[src/rtl/wm_embed_ctrl_pkg.sv]
// Shared definitions for the watermark embed controller.
// Provides the FSM state enum, the cell KEY mode codes and the chunk width.
package wm_pkg;

  typedef enum logic [2:0] {
    IDLE    = 3'd0,
    GRANT   = 3'd1,
    ARM     = 3'd2,
    EMBED   = 3'd3,
    SEAL    = 3'd4,
    RELEASE = 3'd5
  } state_e;

  localparam logic [1:0] KEY_OFF   = 2'b00;
  localparam logic [1:0] KEY_EMBED = 2'b01;
  localparam int         CHUNK_W   = 3;

endpackage

[src/rtl/wm_embed_ctrl_rr_arb2.sv]
// Two-way round-robin arbiter, purely combinational.
// Ports:
//   req     : level requests from requester 0 (bit 0) and requester 1 (bit 1)
//   ptr     : index of the requester granted last
//   gnt_nxt : one-hot grant to apply on the next edge, 2'b00 if no request
module rr_arb2
  import wm_pkg::*;
(
  input  logic [1:0] req,
  input  logic       ptr,
  output logic [1:0] gnt_nxt
);

  // A lone request wins outright; on a tie the requester not served last wins.
  always_comb begin
    gnt_nxt = 2'b00;
    case (req)
      2'b01:   gnt_nxt = 2'b01;
      2'b10:   gnt_nxt = 2'b10;
      2'b11:   gnt_nxt = ptr ? 2'b01 : 2'b10;
      default: gnt_nxt = 2'b00;
    endcase
  end

endmodule

[src/rtl/wm_embed_ctrl.sv]
// Sequencer/arbiter in front of one watermark protection cell.
// Grants one of two requesters, embeds a WM_BITS watermark into the cell
// three bits per PHASES-cycle window, reads back RGZ per window into SIG and
// flags a mismatch (or an aborted job) on ERR together with the DONE pulse.
// Ports:
//   CLK, RST        : clock, synchronous active-high reset
//   REQ, DIN0, DIN1 : requests and payloads of the two requesters
//   WM              : watermark word, sampled in GRANT
//   GNT, BUSY       : one-hot grant, not-idle status
//   DONE, ERR, SIG  : completion pulse, error flag, captured signature
//   PRST, KEY, ENA  : protection-cell reset, mode, enable
//   RGA, RGB, RGZ   : cell data inputs (chunk, payload) and cell output
module wm_embed_ctrl
  import wm_pkg::*;
#(
  parameter int WM_BITS = 12,
  parameter int PHASES  = 4
) (
  input  logic               CLK,
  input  logic               RST,
  input  logic [1:0]         REQ,
  input  logic [7:0]         DIN0,
  input  logic [7:0]         DIN1,
  input  logic [WM_BITS-1:0] WM,
  output logic [1:0]         GNT,
  output logic               BUSY,
  output logic               DONE,
  output logic               ERR,
  output logic [WM_BITS-1:0] SIG,
  output logic               PRST,
  output logic [1:0]         KEY,
  output logic               ENA,
  output logic [7:0]         RGA,
  output logic [7:0]         RGB,
  input  logic [7:0]         RGZ
);

  localparam int NCHUNK = WM_BITS / CHUNK_W;
  localparam int CW     = $clog2(NCHUNK + 1);
  localparam int PW     = $clog2(PHASES);
  localparam logic [CW-1:0] LAST_CHUNK = CW'(NCHUNK - 1);
  localparam logic [PW-1:0] LAST_PHASE = PW'(PHASES - 1);

  if (WM_BITS % CHUNK_W != 0) begin : g_bad_wm_bits
    $error("wm_embed_ctrl: WM_BITS must be a multiple of 3");
  end
  if (PHASES != 4) begin : g_bad_phases
    $error("wm_embed_ctrl: PHASES must match the 4-cycle cell phase period");
  end

  state_e             state_q;
  logic [1:0]         gnt_q;
  logic               win_q;
  logic               ptr_q;
  logic               busy_q;
  logic               done_q;
  logic               err_q;
  logic [WM_BITS-1:0] sig_q;
  logic [WM_BITS-1:0] wm_q;
  logic [WM_BITS-1:0] sr_q;
  logic [1:0]         key_q;
  logic               ena_q;
  logic [CW-1:0]      chunk_q;
  logic [PW-1:0]      phase_q;

  logic [1:0] gnt_nxt_s;
  logic       abort_s;
  logic       unused_rgz_s;

  rr_arb2 u_arb (
    .req     (REQ),
    .ptr     (ptr_q),
    .gnt_nxt (gnt_nxt_s)
  );

  // The job is abandoned as soon as the granted requester lets go of REQ.
  assign abort_s      = ~|(REQ & gnt_q);
  // Only the low chunk of the cell output carries signature bits.
  assign unused_rgz_s = ^RGZ[7:CHUNK_W];

  // Job sequencer: state, counters, shift register, signature and outputs.
  always_ff @(posedge CLK) begin
    if (RST) begin
      state_q <= IDLE;
      gnt_q   <= 2'b00;
      win_q   <= 1'b0;
      ptr_q   <= 1'b1;
      busy_q  <= 1'b0;
      done_q  <= 1'b0;
      err_q   <= 1'b0;
      sig_q   <= '0;
      wm_q    <= '0;
      sr_q    <= '0;
      key_q   <= KEY_OFF;
      ena_q   <= 1'b0;
      chunk_q <= '0;
      phase_q <= '0;
    end else begin
      done_q <= 1'b0;
      err_q  <= 1'b0;
      case (state_q)
        IDLE: begin
          if (|gnt_nxt_s) begin
            state_q <= GRANT;
            gnt_q   <= gnt_nxt_s;
            win_q   <= gnt_nxt_s[1];
            busy_q  <= 1'b1;
          end
        end
        GRANT: begin
          wm_q    <= WM;
          sr_q    <= WM;
          sig_q   <= '0;
          chunk_q <= '0;
          phase_q <= '0;
          state_q <= ARM;
        end
        ARM, EMBED, SEAL: begin
          if (abort_s) begin
            state_q <= RELEASE;
            gnt_q   <= 2'b00;
            done_q  <= 1'b1;
            err_q   <= 1'b1;
            key_q   <= KEY_OFF;
            ena_q   <= 1'b0;
          end else if (state_q == ARM) begin
            state_q <= EMBED;
            key_q   <= KEY_EMBED;
            ena_q   <= 1'b1;
          end else if (state_q == EMBED) begin
            phase_q <= (phase_q == LAST_PHASE) ? '0 : phase_q + PW'(1);
            // End of a window: the cell output now reflects the current chunk.
            if (phase_q == LAST_PHASE) begin
              sig_q   <= {sig_q[WM_BITS-CHUNK_W-1:0], RGZ[CHUNK_W-1:0]};
              sr_q    <= {sr_q[WM_BITS-CHUNK_W-1:0], {CHUNK_W{1'b0}}};
              chunk_q <= chunk_q + CW'(1);
              if (chunk_q == LAST_CHUNK) begin
                state_q <= SEAL;
                ena_q   <= 1'b0;
              end
            end
          end else begin
            state_q <= RELEASE;
            gnt_q   <= 2'b00;
            done_q  <= 1'b1;
            err_q   <= (sig_q != wm_q);
            key_q   <= KEY_OFF;
          end
        end
        RELEASE: begin
          state_q <= IDLE;
          busy_q  <= 1'b0;
          ptr_q   <= win_q;
        end
        default: begin
          state_q <= IDLE;
          gnt_q   <= 2'b00;
          busy_q  <= 1'b0;
          key_q   <= KEY_OFF;
          ena_q   <= 1'b0;
        end
      endcase
    end
  end

  assign GNT  = gnt_q;
  assign BUSY = busy_q;
  assign DONE = done_q;
  assign ERR  = err_q;
  assign SIG  = sig_q;
  assign KEY  = key_q;
  assign ENA  = ena_q;
  // The cell is held in reset by RST itself and cleared again during ARM.
  assign PRST = RST | (state_q == ARM);
  // ENA is high exactly during EMBED; the payload follows DIN combinationally.
  assign RGA  = ena_q ? {{(8-CHUNK_W){1'b0}}, sr_q[WM_BITS-1 -: CHUNK_W]} : 8'h00;
  assign RGB  = ena_q ? (win_q ? DIN1 : DIN0) : 8'h00;

endmodule

[config.mk]
export PLATFORM = ihp-sg13g2
export DESIGN_NAME = wm_embed_ctrl
export DESIGN_NICKNAME = d
export VERILOG_FILES = /design/src/rtl/wm_embed_ctrl_pkg.sv /design/src/rtl/wm_embed_ctrl_rr_arb2.sv /design/src/rtl/wm_embed_ctrl.sv
export SDC_FILE = /design/constraint.sdc
export NUM_CORES = 1
export LEC_CHECK = 0
export BUFFER_PORTS_ARGS = -buffer_cell sg13g2_buf_2
export CORE_UTILIZATION = 54
export DETAILED_ROUTE_END_ITERATION = 12
export PLACE_DENSITY_LB_ADDON = 0.12
export SYNTH_ARGS = -nofsm -noshare
export SYNTH_HDL_FRONTEND = slang
export SYNTH_SLANG_ARGS = --single-unit
[constraint.sdc]
create_clock -name CLK -period 1.3 [get_ports CLK]
set_input_delay 0.195 -clock CLK [delete_from_list [all_inputs] [get_ports CLK]]
set_output_delay 0.195 -clock CLK [all_outputs]
set_load 0.1 [all_outputs]
==> out/metrics.cfg, run 1 <==
[status]
status = finished, final reports clean

[clocking]
ctsHtreeMaxLevel = 3
postCtsHoldBufs = 0
cts_buffers = 9
clock_latency_ps = 230
tritoncts = built
clock_path_buffers = 2
cts_sinks = 53
cts_setup_buffers = 0
clk_pin_slew_ps = 50
root_buffer = buf_4
post_cts_resized = 0

[floorplanning]
ios = 77
die_h_um = 133
core_area_um2 = 9210
rows = 25
initial_utilization = 0.565
die_w_um = 133
taps = 0
dieArea_um2 = 17700

[worst_setup_path]
cp.required_ps = 1380
r2r_slack_ps = 110
crit_path_cell_trace = nor2b_1 -> a21o_1 -> buf_4 -> a22oi_1 -> a221oi_1
rr_endpoint = sr_q[5]
worst_r2r_path_depth = 5
start_kind = register
arrival_ps = 1270
cp_max_fo = 8
critPathMaxStageDelay_ps = 240
critPathKind = reg2reg
slowest_stage = dfrbpq_1
r2r-start = state_q[1]
critPathCaptureType = register

[global_route]
grt_max_degree = 9
grt.total_usage = 0.0832
overflow = 0
antenna_found_initial = 0
grt_pass1_vias = 2775
grt_pass1_wl_um = 16800

[synthesis]
ys_warn_count = 1
synthSimpleGateAreaFrac = 0.231
synth_cells = 338
muxShareOfSynthArea = 0
synthFlopType = dfrbpq_1
synth_cell_types = 32
synth_compound_area_frac = 0.156
netlist_area_um2 = 5200
avgSynthCellArea_um2 = 15.4
synth_comb_area_leader = simple AND/OR/NAND/NOR gates
synth-seq-cells = 53
ys_seq_area_frac = 0.500
synth-xor-area-share = 0.0363

[sta]
setup_violations = 0
slew_headroom = 0.883
maxSlewViolCount = 0
max_freq_mhz = 838
drv_fanout = 0
hold_slack_ps = 124
skew_ps = 6.67
final.min_clock_period_ps = 1190
fin_crit_sh = 0.918
rsz0062_at_grt = no
worstMarginPinSlew_ps = 293
finalHoldViolCount = 0
fin_tns_setup_ps = 0

[detailed_routing]
wl_per_cell_um = 21.5
ant_nets = 0
routed_wl_um = 10600
drt_iter0_markers = 167
vias = 2662
drt-vias-per-instance = 5.41
drc = 0
first_pass_iters = 5

[worst_hold_path]
min_path_cells = 3
hold_class = in2reg
holdPathEnd = SIG[0]
min_from = RGZ[0]

[cells_and_area]
drive_gt1_frac = 0.213
instances_no_fill = 492
synthToLayoutAreaGrowth_pct = 26.6
diodes = 0
num-nets-final = 527
fillers = 469

[place]
hpwl_um = 8570
dp.cells = 476
gp_congestion = 0.478
port_buffers = 65

[job]
maxCapViolCount = 0

[power]
power.density_nw_per_um2 = 554
leakage_uw = 0.191
peakVddDrop_mv = 4.84

placed cells by master, fill, tap and decap left out, types with 4 or more instances in the layout:
| cell | n |
|---|---|
| dfrbpq_2 | 4 |
| a21oi_1 | 30 |
| a21oi_2 | 9 |
| a22oi_1 | 10 |
| and2_1 | 4 |
| xor2_1 | 12 |
| nor2_1 | 11 |
| nand2b_1 | 14 |
| buf_2 | 67 |
| o21ai_1 | 17 |
| nor3_1 | 6 |
| inv_1 | 26 |
| buf_1 | 38 |
| nand3_1 | 14 |
| buf_4 | 15 |
| nand4_1 | 7 |
| tiehi | 53 |
| dfrbpq_1 | 49 |
| tielo | 6 |
| nand2_1 | 64 |
| a221oi_1 | 12 |
synth_stat cells (2+ instances only):
master / n / area (µm²)
buf_4: 3 / 43.5
or4_1: 2 / 29.0
nor4_1: 2 / 21.8
xor2_1: 12 / 174
buf_8: 2 / 47.2
a21oi_1: 38 / 345
and2_1: 4 / 36.3
nand4_1: 7 / 76.2
a22oi_1: 10 / 108
o21ai_1: 17 / 154
nor3_1: 7 / 63.5
dfrbpq_1: 53 / 2600
or3_1: 3 / 38.1
buf_2: 3 / 27.2
a221oi_1: 12 / 174
buf_1: 20 / 145
nand2b_1: 14 / 127
inv_1: 23 / 125
nor2_1: 14 / 102
nand3_1: 14 / 127
nor2b_1: 2 / 18.1
nand2_1: 64 / 464
nand3b_1: 3 / 38.1
sequential cells by signal (all words and copies together), names as in the netlist:
name / flops
SIG: 12
ERR: 1
KEY: 1
ENA: 1
BUSY: 1
sr_q: 12
phase_q: 2
state_q: 3
DONE: 1
win_q: 1
ptr_q: 1
GNT: 2
wm_q: 12
chunk_q: 3
critical path, delay by kind of cell, from the launching register on:
| kind | cells | cell delay, ps |
|---|---|---|
| simple gates | 1 | 190 |
| buf+inv | 1 | 170 |
| flops | 1 | 240 |
| compound gates | 3 | 440 |
logic make-up after synthesis:
logic type	Yosys count
other	2
buffers and inverters	51
AOI/OAI and AO/OA	79
xor gates and xnor gates	13
DFF	53
and+or+nand+nor	140
through the flow:
step / instance area (µm²) / utilization / setup slack, ps / total power (µW)
2_1_floorplan: 5680 / - / -95.2 / 2850
3_3_place_gp: 6380 / 0.693 / 33.4 / 3000
3_5_place_dp: 6380 / 0.693 / 11.0 / 3020
4_1_cts: 6550 / 0.712 / 53.4 / 3660
5_1_grt: 6580 / 0.715 / 2.42 / 3800
6_report: 6580 / 0.715 / 107 / 3650
layer usage:
layer	up-vias	routed length [µm]	track usage
Metal1	1428	-	-
Metal2	1169	5930	0.226
Metal3	65	4260	0.118
Metal4	0	372	0.00239
Metal5	-	0	0
report_power, final:
group / switching (µW) / internal [µW]
logic: 409 / 203
clock network: 357 / 297
registers: 44.3 / 2340
final cells by class:
class	instances	area, µm²	share of cell area
tie cells	59	428	0.0650
clock inverters	3	16.3	0.00248
repair buffers	109	989	0.150
clock buffers	13	160	0.0243
flip-flops and latches	53	2600	0.396
inverters	23	125	0.0190
multi-input cells	232	2260	0.343
how the worst max path moves through the flow:
| stage | start | end | slack [ps] | cells after the start |
|---|---|---|---|---|
| after CTS | ENA | RGB[3] | 50 | 4 |
| final | state_q[1] | sr_q[5] | 110 | 5 |
| after detailed placement | REQ[0] | ERR | 10 | 7 |
| after global placement | REQ[0] | ERR | 30 | 7 |
| after floorplan | state_q[2] | PRST | -100 | 3 |
| after global routing | phase_q[0] | sr_q[5] | 2 | 5 |
No activity file was read; power rests on OpenSTA's default activity.
==> run 2: changes to the inputs <==
--- a/config.mk
+++ b/config.mk
@@ -6,7 +6,9 @@
 export NUM_CORES = 1
 export LEC_CHECK = 0
 export BUFFER_PORTS_ARGS = -buffer_cell sg13g2_buf_2
-export CORE_UTILIZATION = 54
+export CELL_PAD_IN_SITES_DETAIL_PLACEMENT = 0
+export CELL_PAD_IN_SITES_GLOBAL_PLACEMENT = 2
+export CORE_UTILIZATION = 34
 export DETAILED_ROUTE_END_ITERATION = 12
 export PLACE_DENSITY_LB_ADDON = 0.12
 export SYNTH_ARGS = -nofsm -noshare
==> run 2 against run 1 <==
Net effect: combinational power increased by 2%; critical path type is now reg2out; highest routed layer is now Metal5; register-to-register slack about the same; clock skew decreased by 1.4 ps; first-iteration DRC count decreased by 29%; clock power increased by 3.2%; global-route usage decreased by 2.2 points; critical path depth decreased by 2; routed wire length increased by 5.3%.
==> out/metrics.cfg, run 2 (synthesis gave the netlist of run 1 again) <==
[status]
status = finished, final reports clean

[floorplanning]
ios = 77
die_w_um = 159
taps = 0
initial_utilization = 0.348
die_h_um = 159
core_area_um2 = 14900
rows = 32
dieArea_um2 = 25200

[global_route]
grt_pass1_vias = 2831
grt_max_degree = 9
grt.total_usage = 0.0608
overflow = 0
antenna_found_initial = 0
grt_pass1_wl_um = 17600

[sta]
maxSlewViolCount = 0
fin_crit_sh = 0.913
drv_fanout = 0
finalHoldViolCount = 0
setup_violations = 0
max_freq_mhz = 843
worstMarginPinSlew_ps = 299
skew_ps = 5.23
fin_ws_ps = 113
slew_headroom = 0.881
final.min_clock_period_ps = 1190
rsz0062_at_grt = no

[cells_and_area]
num-nets-final = 530
fin_util = 0.445
final_cell_mix = nand2_1, buf_2, tiehi
final_common_cell = nand2_1
design_area_um2 = 6640
drive_gt1_frac = 0.212
diodes = 0
instances_no_fill = 495
seqCellArea_um2 = 2600
multi_input_comb_area_um2 = 2260
synthToLayoutAreaGrowth_pct = 27.7
fillers = 943

[clocking]
cts_buffers = 9
cts_sinks = 53
clk_pin_slew_ps = 50
root_buffer = buf_4
clock_path_buffers = 2
tritoncts = built
clock_latency_ps = 240
ctsHtreeMaxLevel = 3

[detailed_routing]
drt_iter0_markers = 119
wl_per_cell_um = 22.5
ant_nets = 0
wl_metal3_um = 5650
vias = 2618
route.layer.metal2.wl_um = 5290
drt-vias-per-instance = 5.29
top_layer_used = Metal5
routed_wl_um = 11100
drc = 0
metal4WireLength_um = 174
first_pass_iters = 4

[worst_setup_path]
arrival_ps = 990
start_kind = register
critPathCaptureType = primary output
cp_max_fo = 6
critPathKind = reg2out
cp.required_ps = 1110

[place]
dp.cells = 476
dpl-instance-area_um2 = 6380
gp_congestion = 0.531
hpwl_um = 8850
port_buffers = 65
dp_slack_ps = 47.5

[power]
peakVddDrop_mv = 8.09
power.density_nw_per_um2 = 554
leakage_uw = 0.541

[job]
maxCapViolCount = 0

[worst_hold_path]
hold_class = in2reg

run 2: layout make-up:
class                           count  share of cell area
Timing Repair Buffer              112               0.157
Tie cell                           59              0.0645
Sequential cell                    53               0.392
Clock inverter                      3             0.00246
Clock buffer                       13              0.0241
Inverter                           23              0.0189
Multi-Input combinational cell    232               0.340
run 2: where the power goes:
group / internal (µW) / total (µW) / switching (µW)
Clock: 297 / 675 / 377
Combinational: 211 / 624 / 413
Sequential: 2340 / 2380 / 44.2
run 2: critical path, cell delays in order (launching register included):
cell      delay [ps]
dfrbpq_1         250
buf_1            130
o21ai_1          220
buf_16           150
run 2: routing by layer:
metal   vias up  global-route usage
Metal5        -                   0
Metal4        2                   0
Metal3       32               0.108
Metal2     1145               0.138
Metal1     1439                   -
run 2: through the flow:
| stage | hold slack, ps | TNS [ps] | power (µW) |
|---|---|---|---|
| after CTS | 91.6 | 0 | 3710 |
| final | 109 | 0 | 3680 |
| after detailed placement | 296 | 0 | 3030 |
| after global placement | 291 | 0 | 3020 |
| after floorplan | 261 | -95.2 | 2850 |
| after global routing | 85.7 | 0 | 3850 |
run 2: repair_timing:
item	in CTS	in global routing
endpoints found under the setup margin	0	9
setup buffers	0	3
hold buffers	0	0
gates resized for setup	0	11
run 2: final timing paths:
path                                 start      to  slack, ps  cells past startpoint
worst max-delay path            state_q[0]    PRST        110                      3
worst min-delay path                RGZ[0]  SIG[0]        110                      3
worst max register to register  state_q[1]  SIG[8]        120                      6
worst min register to register      GNT[1]  GNT[1]        310                      2
==> run 3: changes to the inputs <==
==> constraint.sdc (replaced) <==
create_clock -name CLK -period 1.1 [get_ports CLK]
set_input_delay 0.165 -clock CLK [delete_from_list [all_inputs] [get_ports CLK]]
set_output_delay 0.165 -clock CLK [all_outputs]
set_load 0.1 [all_outputs]
==> run 3 against run 2 <==
Net effect: flip-flop and latch count stayed put; die area unchanged; first-iteration DRC count grew 48%; critical path type is now reg2reg; highest routed layer is now Metal4; core utilization increased by 4.5 points; register-to-register slack lost 110 ps; largest power group unchanged.
==> out/metrics.cfg, run 3 (synthesis gave the netlist of run 1 again) <==
[worst_setup_path]
r2r_slack_ps = 10
rr_endpoint = sr_q[9]
startpoint = state_q[2]
worst_r2r_path_depth = 7
endpoint = sr_q[9]
start_kind = register
r2r-start = state_q[2]
cp_max_fo = 8
arrival_ps = 1190
critPathCaptureType = register
cp.required_ps = 1210
critPathKind = reg2reg

[place]
gp_congestion = 0.489
dp.cells = 491
hpwl_um = 9320
port_buffers = 65
dp_slack_ps = -21.2

[sta]
final.min_clock_period_ps = 1090
hold_slack_ps = 92.2
drv_fanout = 0
skew_ps = 7.43
rsz0062_at_grt = yes
slew_headroom = 0.910
setup_violations = 0
finalHoldViolCount = 0
fin_ws_ps = 12.7
fin_crit_sh = 0.988
worstMarginPinSlew_ps = 225
max_freq_mhz = 920
maxSlewViolCount = 0

[global_route]
overflow = 0
antenna_found_initial = 0
grt_pass1_vias = 2791
grt_max_degree = 9
grt.total_usage = 0.0627
grt_pass1_wl_um = 18300

[clocking]
ctsHtreeMaxLevel = 3
postCtsHoldBufs = 0
clk_pin_slew_ps = 50
clock_path_buffers = 2
cts_sinks = 53
cts_buffers = 9
root_buffer = buf_4
tritoncts = built
clock_latency_ps = 240

[cells_and_area]
num-nets-final = 558
fin_util = 0.490
diodes = 0
final_cell_mix = buf_2, nand2_1, tiehi
drive_gt1_frac = 0.262
synthToLayoutAreaGrowth_pct = 40.6
instances_no_fill = 522
final_common_cell = buf_2

[detailed_routing]
wl_per_cell_um = 22.5
vias = 2700
first_pass_iters = 4
drt-vias-per-instance = 5.17
drc = 0
ant_nets = 0
drt_iter0_markers = 176
routed_wl_um = 11800

[floorplanning]
core_area_um2 = 14900
die_h_um = 159
taps = 0
dieArea_um2 = 25200
initial_utilization = 0.348
die_w_um = 159
rows = 32
ios = 77

[job]
maxCapViolCount = 0

[power]
leakage_uw = 0.514
finalPower_uw = 4490
peakVddDrop_mv = 7.09
power.density_nw_per_um2 = 614

[status]
status = finished, final reports clean

[worst_hold_path]
min_from = RGZ[0]
hold_class = in2reg

-- run 3: cell types whose count changed in the layout (fill, tap and decap cells not counted), sizes merged --
cell  delta
buf     +27
-- run 3: power by group --
part	internal [µW]	total, µW	switching, µW
Combinational	370	886	516
Sequential	2770	2810	48.4
Clock	341	786	444
Total	3480	4490	1010
-- run 3: routing by layer --
| metal | vias to the layer above | wire, µm | track usage |
|---|---|---|---|
| Metal5 | - | 0 | 0 |
| Metal4 | 0 | 188 | 0 |
| Metal2 | 1171 | 6730 | 0.164 |
| Metal1 | 1493 | - | - |
| Metal3 | 36 | 4840 | 0.0948 |
-- run 3: area by class of cell --
cell class | instances | area, µm²
Clock buffer | 12 | 152
Fill cell | 914 | 7620
Tie cell | 59 | 428
Sequential cell | 53 | 2610
Timing Repair Buffer | 140 | 1690
Inverter | 23 | 131
Multi-Input combinational cell | 232 | 2280
Clock inverter | 3 | 16.3
-- run 3: timing repair --
| action | CTS | global route |
|---|---|---|
| gates resized for setup | 13 | 22 |
| pin swaps | 5 | 18 |
| endpoints found under the setup margin | 11 | 54 |
| setup buffers | 4 | 13 |
-- run 3: how the worst min path moves through the flow --
stage | slack (ps) | depth (start not counted) | end
final | 90 | 3 | SIG[0]
after global routing | 80 | 3 | SIG[1]
after CTS | 70 | 3 | SIG[0]
after detailed placement | 300 | 2 | KEY[0]
after global placement | 300 | 2 | wm_q[7]
after floorplan | 230 | 1 | DONE
-- run 3: through the flow --
step                setup TNS (ps)  instance area, µm²
global route                  -603                7310
floorplan                    -1410                5710
CTS                          -35.0                7110
detailed placement           -66.5                6860
global placement             -80.8                6860
finish                           0                7310
-- run 3: critical path, stage by stage (launching register included) --
cell and delay [ps]:
dfrbpq_2 190, buf_2 90, nand2b_2 120, or3_1 200
buf_8 110, buf_16 70, a22oi_1 80, a221oi_1 80
